<file path="config.mk">
export PLATFORM = ihp-sg13g2
export DESIGN_NAME = ipdc_host_ctrl
export DESIGN_NICKNAME = d
export VERILOG_FILES = /design/src/rtl/ipdc_host_ctrl.sv
export SDC_FILE = /design/constraint.sdc
export NUM_CORES = 1
export LEC_CHECK = 0
export ABC_AREA = 1
export BUFFER_PORTS_ARGS = -buffer_cell sg13g2_buf_2
export CAP_MARGIN = 20
export CORE_MARGIN = 20
export CORE_UTILIZATION = 55
export DETAILED_ROUTE_END_ITERATION = 7
export PLACE_DENSITY_LB_ADDON = 0.25
export SLEW_MARGIN = 30
export SYNTH_ARGS = -nofsm -noshare
export SYNTH_HDL_FRONTEND = slang
export SYNTH_SLANG_ARGS = --single-unit
</file>
<file path="constraint.sdc">
create_clock -name i_clk -period 1.8 [get_ports i_clk]
set_clock_uncertainty 0.2 [all_clocks]
set_input_delay 0.09 -clock i_clk [delete_from_list [all_inputs] [get_ports i_clk]]
set_output_delay 0.09 -clock i_clk [all_outputs]
set_load 0.02 [all_outputs]
</file>
<file path="src/rtl/ipdc_host_ctrl.sv">
// ipdc_host_ctrl: host-side initiator for the ipdc op/in/out handshakes.
// It takes one upstream command, waits for ipdc op_ready, and issues the op.
// A LOAD op streams N_PIX pixels from a synchronous ROM through a two-entry
// skid buffer. Any other op collects ipdc result beats until op_ready returns.
// Optional feature macro: IPDC_HOST_CHKSUM_EN puts a running XOR of the
// current op's result beats on o_chksum. Without the macro, o_chksum is 0.
module ipdc_host_ctrl #(
    parameter int N_PIX   = 256,
    parameter int DW      = 24,
    parameter int TIMEOUT = 4096
) (
    input  logic          i_clk,
    input  logic          i_rst,
    input  logic          i_cmd_valid,
    input  logic [3:0]    i_cmd_mode,
    output logic          o_cmd_ready,
    output logic [7:0]    o_pix_addr,
    input  logic [DW-1:0] i_pix_data,
    input  logic          i_op_ready,
    output logic          o_op_valid,
    output logic [3:0]    o_op_mode,
    output logic          o_in_valid,
    output logic [DW-1:0] o_in_data,
    input  logic          i_in_ready,
    input  logic          i_out_valid,
    input  logic [DW-1:0] i_out_data,
    output logic          o_res_valid,
    output logic [DW-1:0] o_res_data,
    output logic          o_done,
    output logic [10:0]   o_out_cnt,
    output logic          o_err,
    output logic [DW-1:0] o_chksum
);
    localparam int CW = $clog2(N_PIX + 1);
    localparam int TW = $clog2(TIMEOUT);
    localparam logic [CW-1:0] NPIX_C    = CW'(N_PIX);
    localparam logic [CW-1:0] LAST_BEAT = CW'(N_PIX - 1);
    localparam logic [CW-1:0] ONE_C     = CW'(1);
    localparam logic [TW-1:0] TMO_MAX   = TW'(TIMEOUT - 1);
    localparam logic [TW-1:0] TMO_ONE   = TW'(1);
    localparam logic [3:0]    MODE_LOAD = 4'b0000;
    localparam logic [10:0]   CNT_MAX   = 11'd2047;

    typedef enum logic [2:0] {
        S_IDLE     = 3'd0,
        S_WAIT_RDY = 3'd1,
        S_ISSUE    = 3'd2,
        S_LOAD     = 3'd3,
        S_DRAIN    = 3'd4,
        S_DONE     = 3'd5
    } state_t;

    state_t        state_q;
    logic [3:0]    mode_q;
    logic          cmd_ready_q;
    logic          op_valid_q;
    logic [3:0]    op_mode_q;
    logic          in_valid_q;
    logic [DW-1:0] in_data_q;
    logic          skid_valid_q;
    logic [DW-1:0] skid_data_q;
    logic          rom_vld_q;
    logic [7:0]    pix_addr_q;
    logic [CW-1:0] issued_q;
    logic [CW-1:0] acc_q;
    logic [TW-1:0] tmo_q;
    logic          res_valid_q;
    logic [DW-1:0] res_data_q;
    logic [10:0]   out_cnt_q;
    logic          done_q;
    logic          err_q;
`ifdef IPDC_HOST_CHKSUM_EN
    logic [DW-1:0] chksum_q;
`endif

    logic          pop_s;
    logic [1:0]    held_s;
    logic          load_phase_s;
    logic          rd_fire_s;
    logic          in_valid_d;
    logic [DW-1:0] in_data_d;
    logic          skid_valid_d;
    logic [DW-1:0] skid_data_d;

    // Skid buffer next-state and ROM read credit: a read fires only when the
    // buffer can absorb its data even if the sink stalls the next cycle.
    always_comb begin
        pop_s        = in_valid_q & i_in_ready;
        held_s       = {1'b0, in_valid_q} + {1'b0, skid_valid_q} - {1'b0, pop_s};
        load_phase_s = (state_q == S_LOAD) || ((state_q == S_ISSUE) && (mode_q == MODE_LOAD));
        rd_fire_s    = load_phase_s && (issued_q < NPIX_C) &&
                       ((held_s + {1'b0, rom_vld_q}) < 2'd2);
        in_valid_d   = in_valid_q;
        in_data_d    = in_data_q;
        skid_valid_d = skid_valid_q;
        skid_data_d  = skid_data_q;
        if (pop_s) begin
            if (skid_valid_q) begin
                in_valid_d = 1'b1;
                in_data_d  = skid_data_q;
                if (rom_vld_q) begin
                    skid_valid_d = 1'b1;
                    skid_data_d  = i_pix_data;
                end else begin
                    skid_valid_d = 1'b0;
                end
            end else if (rom_vld_q) begin
                in_valid_d   = 1'b1;
                in_data_d    = i_pix_data;
                skid_valid_d = 1'b0;
            end else begin
                in_valid_d   = 1'b0;
                skid_valid_d = 1'b0;
            end
        end else if (!in_valid_q) begin
            if (rom_vld_q) begin
                in_valid_d = 1'b1;
                in_data_d  = i_pix_data;
            end else begin
                in_valid_d = 1'b0;
            end
        end else if (rom_vld_q) begin
            skid_valid_d = 1'b1;
            skid_data_d  = i_pix_data;
        end else begin
            skid_valid_d = skid_valid_q;
        end
    end

    // Control FSM, LOAD streaming, DRAIN capture and all registered outputs
    always_ff @(posedge i_clk) begin
        if (i_rst) begin
            state_q      <= S_IDLE;
            mode_q       <= 4'b0000;
            cmd_ready_q  <= 1'b1;
            op_valid_q   <= 1'b0;
            op_mode_q    <= 4'b0000;
            in_valid_q   <= 1'b0;
            in_data_q    <= {DW{1'b0}};
            skid_valid_q <= 1'b0;
            skid_data_q  <= {DW{1'b0}};
            rom_vld_q    <= 1'b0;
            pix_addr_q   <= 8'd0;
            issued_q     <= {CW{1'b0}};
            acc_q        <= {CW{1'b0}};
            tmo_q        <= {TW{1'b0}};
            res_valid_q  <= 1'b0;
            res_data_q   <= {DW{1'b0}};
            out_cnt_q    <= 11'd0;
            done_q       <= 1'b0;
            err_q        <= 1'b0;
`ifdef IPDC_HOST_CHKSUM_EN
            chksum_q     <= {DW{1'b0}};
`endif
        end else begin
            op_valid_q   <= 1'b0;
            done_q       <= 1'b0;
            err_q        <= 1'b0;
            res_valid_q  <= 1'b0;
            in_valid_q   <= in_valid_d;
            in_data_q    <= in_data_d;
            skid_valid_q <= skid_valid_d;
            skid_data_q  <= skid_data_d;
            rom_vld_q    <= rd_fire_s;
            if (rd_fire_s) begin
                pix_addr_q <= pix_addr_q + 8'd1;
                issued_q   <= issued_q + ONE_C;
            end else begin
                pix_addr_q <= pix_addr_q;
            end
            case (state_q)
                S_IDLE: begin
                    if (i_cmd_valid && cmd_ready_q) begin
                        mode_q      <= i_cmd_mode;
                        out_cnt_q   <= 11'd0;
                        tmo_q       <= {TW{1'b0}};
                        pix_addr_q  <= 8'd0;
                        issued_q    <= {CW{1'b0}};
                        acc_q       <= {CW{1'b0}};
                        cmd_ready_q <= 1'b0;
                        state_q     <= S_WAIT_RDY;
`ifdef IPDC_HOST_CHKSUM_EN
                        chksum_q    <= {DW{1'b0}};
`endif
                    end else begin
                        cmd_ready_q <= 1'b1;
                    end
                end
                S_WAIT_RDY: begin
                    if (i_op_ready) begin
                        op_valid_q <= 1'b1;
                        op_mode_q  <= mode_q;
                        tmo_q      <= {TW{1'b0}};
                        state_q    <= S_ISSUE;
                    end else if (tmo_q == TMO_MAX) begin
                        err_q       <= 1'b1;
                        cmd_ready_q <= 1'b1;
                        state_q     <= S_IDLE;
                    end else begin
                        tmo_q <= tmo_q + TMO_ONE;
                    end
                end
                S_ISSUE: begin
                    tmo_q <= {TW{1'b0}};
                    if (mode_q == MODE_LOAD) begin
                        state_q <= S_LOAD;
                    end else begin
                        state_q <= S_DRAIN;
                    end
                end
                S_LOAD: begin
                    if (pop_s) begin
                        acc_q <= acc_q + ONE_C;
                        if (acc_q == LAST_BEAT) begin
                            done_q  <= 1'b1;
                            state_q <= S_DONE;
                        end else begin
                            state_q <= S_LOAD;
                        end
                    end else begin
                        state_q <= S_LOAD;
                    end
                end
                S_DRAIN: begin
                    if (i_out_valid) begin
                        res_valid_q <= 1'b1;
                        res_data_q  <= i_out_data;
`ifdef IPDC_HOST_CHKSUM_EN
                        chksum_q    <= chksum_q ^ i_out_data;
`endif
                        if (out_cnt_q != CNT_MAX) begin
                            out_cnt_q <= out_cnt_q + 11'd1;
                        end else begin
                            out_cnt_q <= out_cnt_q;
                        end
                    end else begin
                        res_data_q <= res_data_q;
                    end
                    if (i_op_ready) begin
                        done_q  <= 1'b1;
                        state_q <= S_DONE;
                    end else if (tmo_q == TMO_MAX) begin
                        err_q       <= 1'b1;
                        cmd_ready_q <= 1'b1;
                        state_q     <= S_IDLE;
                    end else begin
                        tmo_q <= tmo_q + TMO_ONE;
                    end
                end
                S_DONE: begin
                    cmd_ready_q <= 1'b1;
                    state_q     <= S_IDLE;
                end
                default: begin
                    cmd_ready_q <= 1'b1;
                    state_q     <= S_IDLE;
                end
            endcase
        end
    end

    assign o_cmd_ready = cmd_ready_q;
    assign o_pix_addr  = pix_addr_q;
    assign o_op_valid  = op_valid_q;
    assign o_op_mode   = op_mode_q;
    assign o_in_valid  = in_valid_q;
    assign o_in_data   = in_data_q;
    assign o_res_valid = res_valid_q;
    assign o_res_data  = res_data_q;
    assign o_done      = done_q;
    assign o_out_cnt   = out_cnt_q;
    assign o_err       = err_q;
`ifdef IPDC_HOST_CHKSUM_EN
    assign o_chksum    = chksum_q;
`else
    assign o_chksum    = {DW{1'b0}};
`endif

endmodule

</file>
==> metrics.txt, run 1 <==
synth cell count leaders=dfrbpq_1, inv_1, a21oi_1; setup TNS=0 ns; TritonCTS clock tree=built; GPL Wtd Cong=0.533; antenna violations before repair=0; Avg Synthesized Cell Area=about 16 µm²; Routed Antenna Nets=0; first-pass GRT wire length=just under 40000 µm; startpoint types=flip-flop; root buffer cell=buf_8; share of post-route cells with drive strength above 1=approximately 18%; hpwl dp=~18000 µm; Max Fanout on Critical Path=7; Fin. Hold Viols=0; Iteration-0 DRC Markers=330; final setup fails=0; failing checks=fanout limit; Die X=between 150 and 200 µm; Max VDD drop=10.7 mV; drt drc=0; I/O Pins=between 150 and 200; CTS buffer count=49; CP arrival=1.75 ns; core area=between 0.02 and 0.025 mm²; num rows=38; P_leak=393 nW; n_taps=0; final worst setup slack=approximately 0.097 ns; Nets=approximately 1200; critical path data required time=1.85 ns; sequential share of the synthesized area=between 50% and 60%; vias per cell=5.16; Crit. End Element=flip-flop; gr usage total=under 10%; RSZ-0062 raised after global routing=no; Synth warnings=1; Max-Cap Viols=0; crit path kind=reg2reg; die area=approximately 0.035 mm²; cells after synthesis=750; PortBufs=about 130; Tightest Hold Check Type=in2reg; final wirelength=25700 µm; largest net degree at the start of global routing=17; drt first pass iters=4; die height=about 190 µm; worst slew pin tran=0.203 ns; Clock transition at path regs=around 0.03 ns; Post-Synthesis Cell Area=~0.012 mm²; DP Worst Slack=0.156 ns; Clk Latency, worst-skew pair=0.37 ns; vias=approximately 6100; ranking of synthesized cells by area=dfrbpq_1, a21oi_1, o21ai_1, inv_1, nor2_1; max-fanout violation count=1; number of global-route vias before repair=roughly 6000; Initial Util=approximately 56%; status=finished, violations left; Yosys reg bits=140; remaining global-route overflow=0; fmax=587 MHz; Synth top area share=around 58%; Reg2Reg Setup Slack=roughly 0.097 ns; final max-slew violation count=0; post-synthesis cell type count=29; Slew Limit Headroom=91.9%; drt wl/cell=around 22 µm; clk buf depth=3; Final min period=1.70 ns; ANT cells=0; leading area contributor after synthesis=dfrbpq_1; most frequent cell after synthesis=dfrbpq_1; Hold WS=approximately 0.076 ns; Pwr Density=509 mW/mm²; Tcrit/Tclk final=between 90% and 100%; predominant post-synthesis flop cell=dfrbpq_1; layout overhead on the synthesized area=42.9%; Clock Sinks=between 100 and 150; CTS H-Tree Depth=5
-- placed cells by master (no fill, tap or decap), types with 7 or more instances in the layout --
cell type      instances
dfrbpq_1             140
tielo                 24
nand2_1               50
nor2_1                76
o21ai_1               93
dlygate4sd3_1         66
a221oi_1              20
nor3_1                38
buf_8                 33
a21oi_1               97
buf_16                16
nand3_1                9
nor4_1                 7
tiehi                140
nand2_2               10
inv_1                121
buf_1                 62
buf_2                140
-- final cells by class --
cell class              instances  area, µm²
tie cells                     164       1190
repair buffers                269       2810
inverters                     109        593
flip-flops and latches        140       6860
multi-input cells             437       3990
fillers                       788       4090
clock inverters                12       65.3
clock buffers                  49       1500
-- repair_timing --
| action | 4_1_cts | 5_1_grt |
|---|---|---|
| setup buffers | 0 | 3 |
| endpoints found under the hold margin | 102 | 0 |
| gates resized for setup | 0 | 5 |
| hold buffers | 66 | 0 |
| setup endpoints to repair | 0 | 4 |
-- cell families after synthesis --
kind of cell,Yosys count,synth area share (%)
other,2,0.122
AO/OA/AOI/OAI,213,17.2
flip-flops,140,57.6
AND/OR/NAND/NOR,218,15.5
buffers and inverters,171,8.85
XOR/XNOR,6,0.731
-- critical path: stages (launching register included) --
cell,delay [ns]
dfrbpq_1,0.21
inv_1,0.07
nor3_2,0.16
nand2_2,0.08
buf_2,0.11
buf_2,0.12
buf_2,0.12
o21ai_1,0.09
dlygate4sd3_1,0.39
a21oi_1,0.03
-- routing by layer --
metal | track usage [%] | vias up | wire, µm
Metal1 | - | 3271 | -
Metal2 | 26.4 | 2662 | 14000
Metal3 | 14.7 | 156 | 10800
Metal4 | 0.0519 | 2 | 903
Metal5 | 0 | - | 16
-- final timing paths --
| kind | start | endpoint | cells past startpoint |
|---|---|---|---|
| max | state_q[2]$_SDFFE_PP0P_ | o_res_data[10]$_SDFFE_PP0P_ | 9 |
| min | i_pix_data[23] | skid_data_q[23]$_SDFFE_PP0P_ | 4 |
| min reg2reg | o_res_data[12]$_SDFFE_PP0P_ | o_res_data[12]$_SDFFE_PP0P_ | 2 |
| max reg2reg | state_q[2]$_SDFFE_PP0P_ | o_res_data[10]$_SDFFE_PP0P_ | 9 |
-- through the flow --
| stage | total power, mW | instance area, µm² | utilization [%] | std cells |
|---|---|---|---|---|
| finish | 8.65 | 17000 | 80.6 | 1180 |
| global placement | 4.81 | 14300 | 67.9 | 1050 |
| floorplan | 4.66 | 13100 | - | 912 |
| global route | 8.92 | 17000 | 80.6 | 1180 |
| CTS | 8.67 | 17000 | 80.5 | 1177 |
| detailed placement | 4.82 | 14300 | 67.9 | 1050 |
-- registers in the layout (all words and copies together) (netlist names), 3 cells and up --
signal       cells
o_out_cnt       11
o_res_data      24
mode_q           4
skid_data_q     24
o_in_data       24
acc_q            9
tmo_q           12
o_pix_addr       8
state_q          3
o_op_mode        4
issued_q         9
-- report_power, final --
group	internal, mW	switching [mW]
logic	0.224	0.337
clock network	2.65	1.10
registers	4.31	0.0291
total	7.18	1.47
(Power assumes the default switching activity.)
==> run 2: changes to the inputs <==
--- a/config.mk
+++ b/config.mk
@@ -5,7 +5,6 @@
 export SDC_FILE = /design/constraint.sdc
 export NUM_CORES = 1
 export LEC_CHECK = 0
-export ABC_AREA = 1
 export BUFFER_PORTS_ARGS = -buffer_cell sg13g2_buf_2
 export CAP_MARGIN = 20
 export CORE_MARGIN = 20
==> constraint.sdc (replaced) <==
create_clock -name i_clk -period 1.8 [get_ports i_clk]
set_clock_uncertainty 0.2 [all_clocks]
set_input_delay 0.09 -clock i_clk [delete_from_list [all_inputs] [get_ports i_clk]]
set_output_delay 0.09 -clock i_clk [all_outputs]
set_load 0.005 [all_outputs]
==> run 2 against run 1 <==
Compared with the run above: area after synthesis increased by 8.3%; flip-flop and latch count unchanged; the flow still finishes with violations (fanout limit); highest routed layer is now Metal4; clock power increased by 1%; routed wire length increased by 12%; utilization decreased by 2.4 points; sequential power decreased by 1%.
==> metrics.txt, run 2 <==
largest net degree at the start of global routing=17 (unchanged); number of global-route vias before repair=6623 (was 6112); root buffer cell=buf_8 (unchanged); Hold EP=o_res_data[5]$_SDFFE_PP0P_ (was skid_data_q[23]$_SDFFE_PP0P_); Initial Util=57.3% (was 56.4%); Reg2Reg Capture Point=o_res_data[22]$_SDFFE_PP0P_ (was o_res_data[10]$_SDFFE_PP0P_); Reg2Reg Setup Slack=0.19 ns (was 0.1 ns); most frequent cell after synthesis=nand2_1 (was dfrbpq_1); RSZ-0062 raised after global routing=no (unchanged); cell area after layout=0.0176 mm² (was 0.0170 mm²); most common cell after layout, fill and taps aside=nand2_1; Sw Share=16.5% (was 17.0%); post-synthesis cell type count=38 (was 29); startpoint types=flip-flop (unchanged); final wirelength=28800 µm (was 25700 µm); remaining global-route overflow=0 (unchanged); CTS buffer count=49 (unchanged); Nets=1245 (was 1228); ranking of synthesized cells by area=dfrbpq_1, nand2_1, a21oi_1, nor2_1, mux2_1 (was dfrbpq_1, a21oi_1, o21ai_1, inv_1, nor2_1); Sequential Power Share=50.4% (was 50.1%); TritonCTS clock tree=built (unchanged); critical path data required time=1.84 ns (was 1.85 ns); R2R depth=7 (was 9); Clk Latency, worst-skew pair=0.37 ns (about the same); setup TNS=0 ns (unchanged); Slew Limit Headroom=87.8% (was 91.9%); drt first pass iters=4 (unchanged); GPL Wtd Cong=0.573 (was 0.533); leading area contributor after synthesis=dfrbpq_1 (unchanged); post-layout util=78.2% (was 80.6%); Area after DPL=0.0150 mm² (was 0.0143 mm²); Yosys reg bits=140 (unchanged); die height=193 µm (was 187 µm); CP arrival=1.64 ns (was 1.75 ns); failing checks=fanout limit (unchanged); Avg Synthesized Cell Area=16.2 µm² (was 15.9 µm²); sequential share of the synthesized area=53.2% (was 57.6%); Clock Sinks=140 (unchanged); Max VDD drop=12.7 mV (was 10.7 mV); Tightest Hold Check Type=in2reg (unchanged); gr usage total=10.3% (was 9.96%); n_taps=0 (unchanged); vias=6478 (was 6091); most frequent cells in the layout=nand2_1, dfrbpq_1, tiehi, buf_2, a21oi_1 (was dfrbpq_1, tiehi, buf_2, inv_1, a21oi_1); final setup fails=0 (unchanged); max-fanout violation count=1 (unchanged); Tcrit/Tclk final=89.2% (was 94.6%); drt drc=0 (unchanged); Synth warnings=1 (unchanged); Max-Cap Viols=0 (unchanged); die area=0.0373 mm² (was 0.0350 mm²); num rows=39 (was 38); hpwl dp=19900 µm (was 18500 µm); Comb power frac=5.0% (was 6.5%); fmax=623 MHz (was 587 MHz); P_leak=439 nW (was 393 nW); Synth top area share=53.2% (was 57.6%); PortBufs=134 (unchanged); worst hold stages=4 (unchanged); reg2reg start=state_q[1]$_SDFFE_PP0P_ (was state_q[2]$_SDFFE_PP0P_); status=finished, violations left (unchanged); Clock power frac=44.7% (was 43.4%); core area=0.0225 mm² (was 0.0211 mm²); I/O Pins=159 (unchanged); vias per cell=5.41 (was 5.16); total chip power=8.49 mW (was 8.65 mW); drt wl/cell=24.0 µm (was 21.8 µm); first-pass GRT wire length=44100 µm (was 39700 µm); P_int=7.09 mW (was 7.18 mW); cells after synthesis=796 (was 750); Max Fanout on Critical Path=8 (was 7); Crit. End Element=flip-flop (unchanged); final max-slew violation count=0 (unchanged); clk buf depth=3 (unchanged); Final min period=1.61 ns (was 1.70 ns); Clock transition at path regs=0.03 ns (about the same); min-delay src=i_out_data[5] (was i_pix_data[23]); Routed Antenna Nets=0 (unchanged); layout overhead on the synthesized area=36.4% (was 42.9%); Post-Synthesis Cell Area=0.0129 mm² (was 0.0119 mm²); antenna violations before repair=0 (unchanged); Iteration-0 DRC Markers=386 (was 330); crit path kind=reg2reg (unchanged); ANT cells=0 (unchanged); CTS H-Tree Depth=5 (unchanged); Die X=193 µm (was 187 µm); Fin. Hold Viols=0 (unchanged); share of post-route cells with drive strength above 1=17.4% (was 17.6%); NetSw=1.40 mW (was 1.47 mW); synth cell count leaders=nand2_1, dfrbpq_1, a21oi_1 (was dfrbpq_1, inv_1, a21oi_1); worst slew pin tran=0.307 ns (was 0.203 ns); Pwr Density=483 mW/mm² (was 509 mW/mm²); predominant post-synthesis flop cell=dfrbpq_1 (unchanged)
-- run 2: cell types whose count changed in the layout (fill, tap and decap cells not counted), moves of 8 or more --
cell      change
mux2_1       +28
nand2_1     +106
nand2_2       -9
a221oi_1     -19
nor2_1       +10
and2_1       +11
o21ai_1      -56
inv_1        -94
nand3_1       +8
or3_2         +9
-- run 2: power groups by stage --
stage / sequential (mW) / combinational (mW) / clock, mW
detailed placement: 4.31 / 0.324 / 0
CTS: 4.28 / 0.404 / 3.80
floorplan: 4.30 / 0.231 / 0
global route: 4.28 / 0.464 / 3.97
global placement: 4.31 / 0.318 / 0
finish: 4.28 / 0.423 / 3.79
-- run 2: what timing repair did --
| item | in CTS | in global routing |
|---|---|---|
| endpoints found under the hold margin | 122 | 0 |
| endpoints found under the setup margin | 0 | 1 |
| setup buffers | 0 | 2 |
| gates resized for setup | 0 | 0 |
| hold buffers | 60 | 0 |
-- run 2: how the worst max path moves through the flow --
stage	from	to	slack, ns
after floorplan	mode_q[1]$_SDFFE_PP0P_	issued_q[3]$_SDFF_PP0_	0.48
after global placement	o_in_valid$_SDFF_PP0_	issued_q[5]$_SDFF_PP0_	0.29
after detailed placement	o_in_valid$_SDFF_PP0_	issued_q[5]$_SDFF_PP0_	0.19
after CTS	o_in_valid$_SDFF_PP0_	issued_q[5]$_SDFF_PP0_	0.16
after global routing	o_in_valid$_SDFF_PP0_	o_pix_addr[2]$_SDFF_PP0_	0.06
final	state_q[1]$_SDFFE_PP0P_	o_res_data[22]$_SDFFE_PP0P_	0.19
-- run 2: worst max-delay path, stage by stage (launching register included) --
cell      delay, ns
dfrbpq_1       0.23
buf_1          0.15
inv_1          0.14
nand3_1        0.13
buf_1          0.20
buf_1          0.21
nand2_1        0.11
a21oi_1        0.10
-- run 2: area by class of cell --
cell class	instances	area, µm²
inverters	15	81.6
tie cells	164	1190
fillers	906	4910
clock buffers	49	1500
repair buffers	255	2650
clock inverters	12	65.3
multi-input cells	562	5250
flip-flops and latches	140	6860
-- run 2: kinds of logic after synthesis --
group | after synthesis | synth area share [%]
mux | 28 | 3.94
buf+inv | 92 | 5.99
simple gates | 376 | 24.7
compound gates | 144 | 10.5
other cells | 2 | 0.113
xor+xnor | 14 | 1.58
flops | 140 | 53.2
-- run 2: metal layers --
metal | track usage, % | vias to the layer above | wire length, µm
Metal1 | - | 3385 | -
Metal5 | 0 | - | 0
Metal4 | 0.446 | 0 | 1020
Metal2 | 27.4 | 2926 | 15800
Metal3 | 14.9 | 167 | 11900
-- run 2: stage by stage --
step                std cells  hold slack [ns]  setup WS [ns]
CTS                      1195           0.0422          0.161
finish                   1197           0.0814          0.194
floorplan                 958         -0.00424          0.476
detailed placement       1074           0.0634          0.191
global route             1197           0.0487         0.0568
global placement         1074           0.0614          0.290
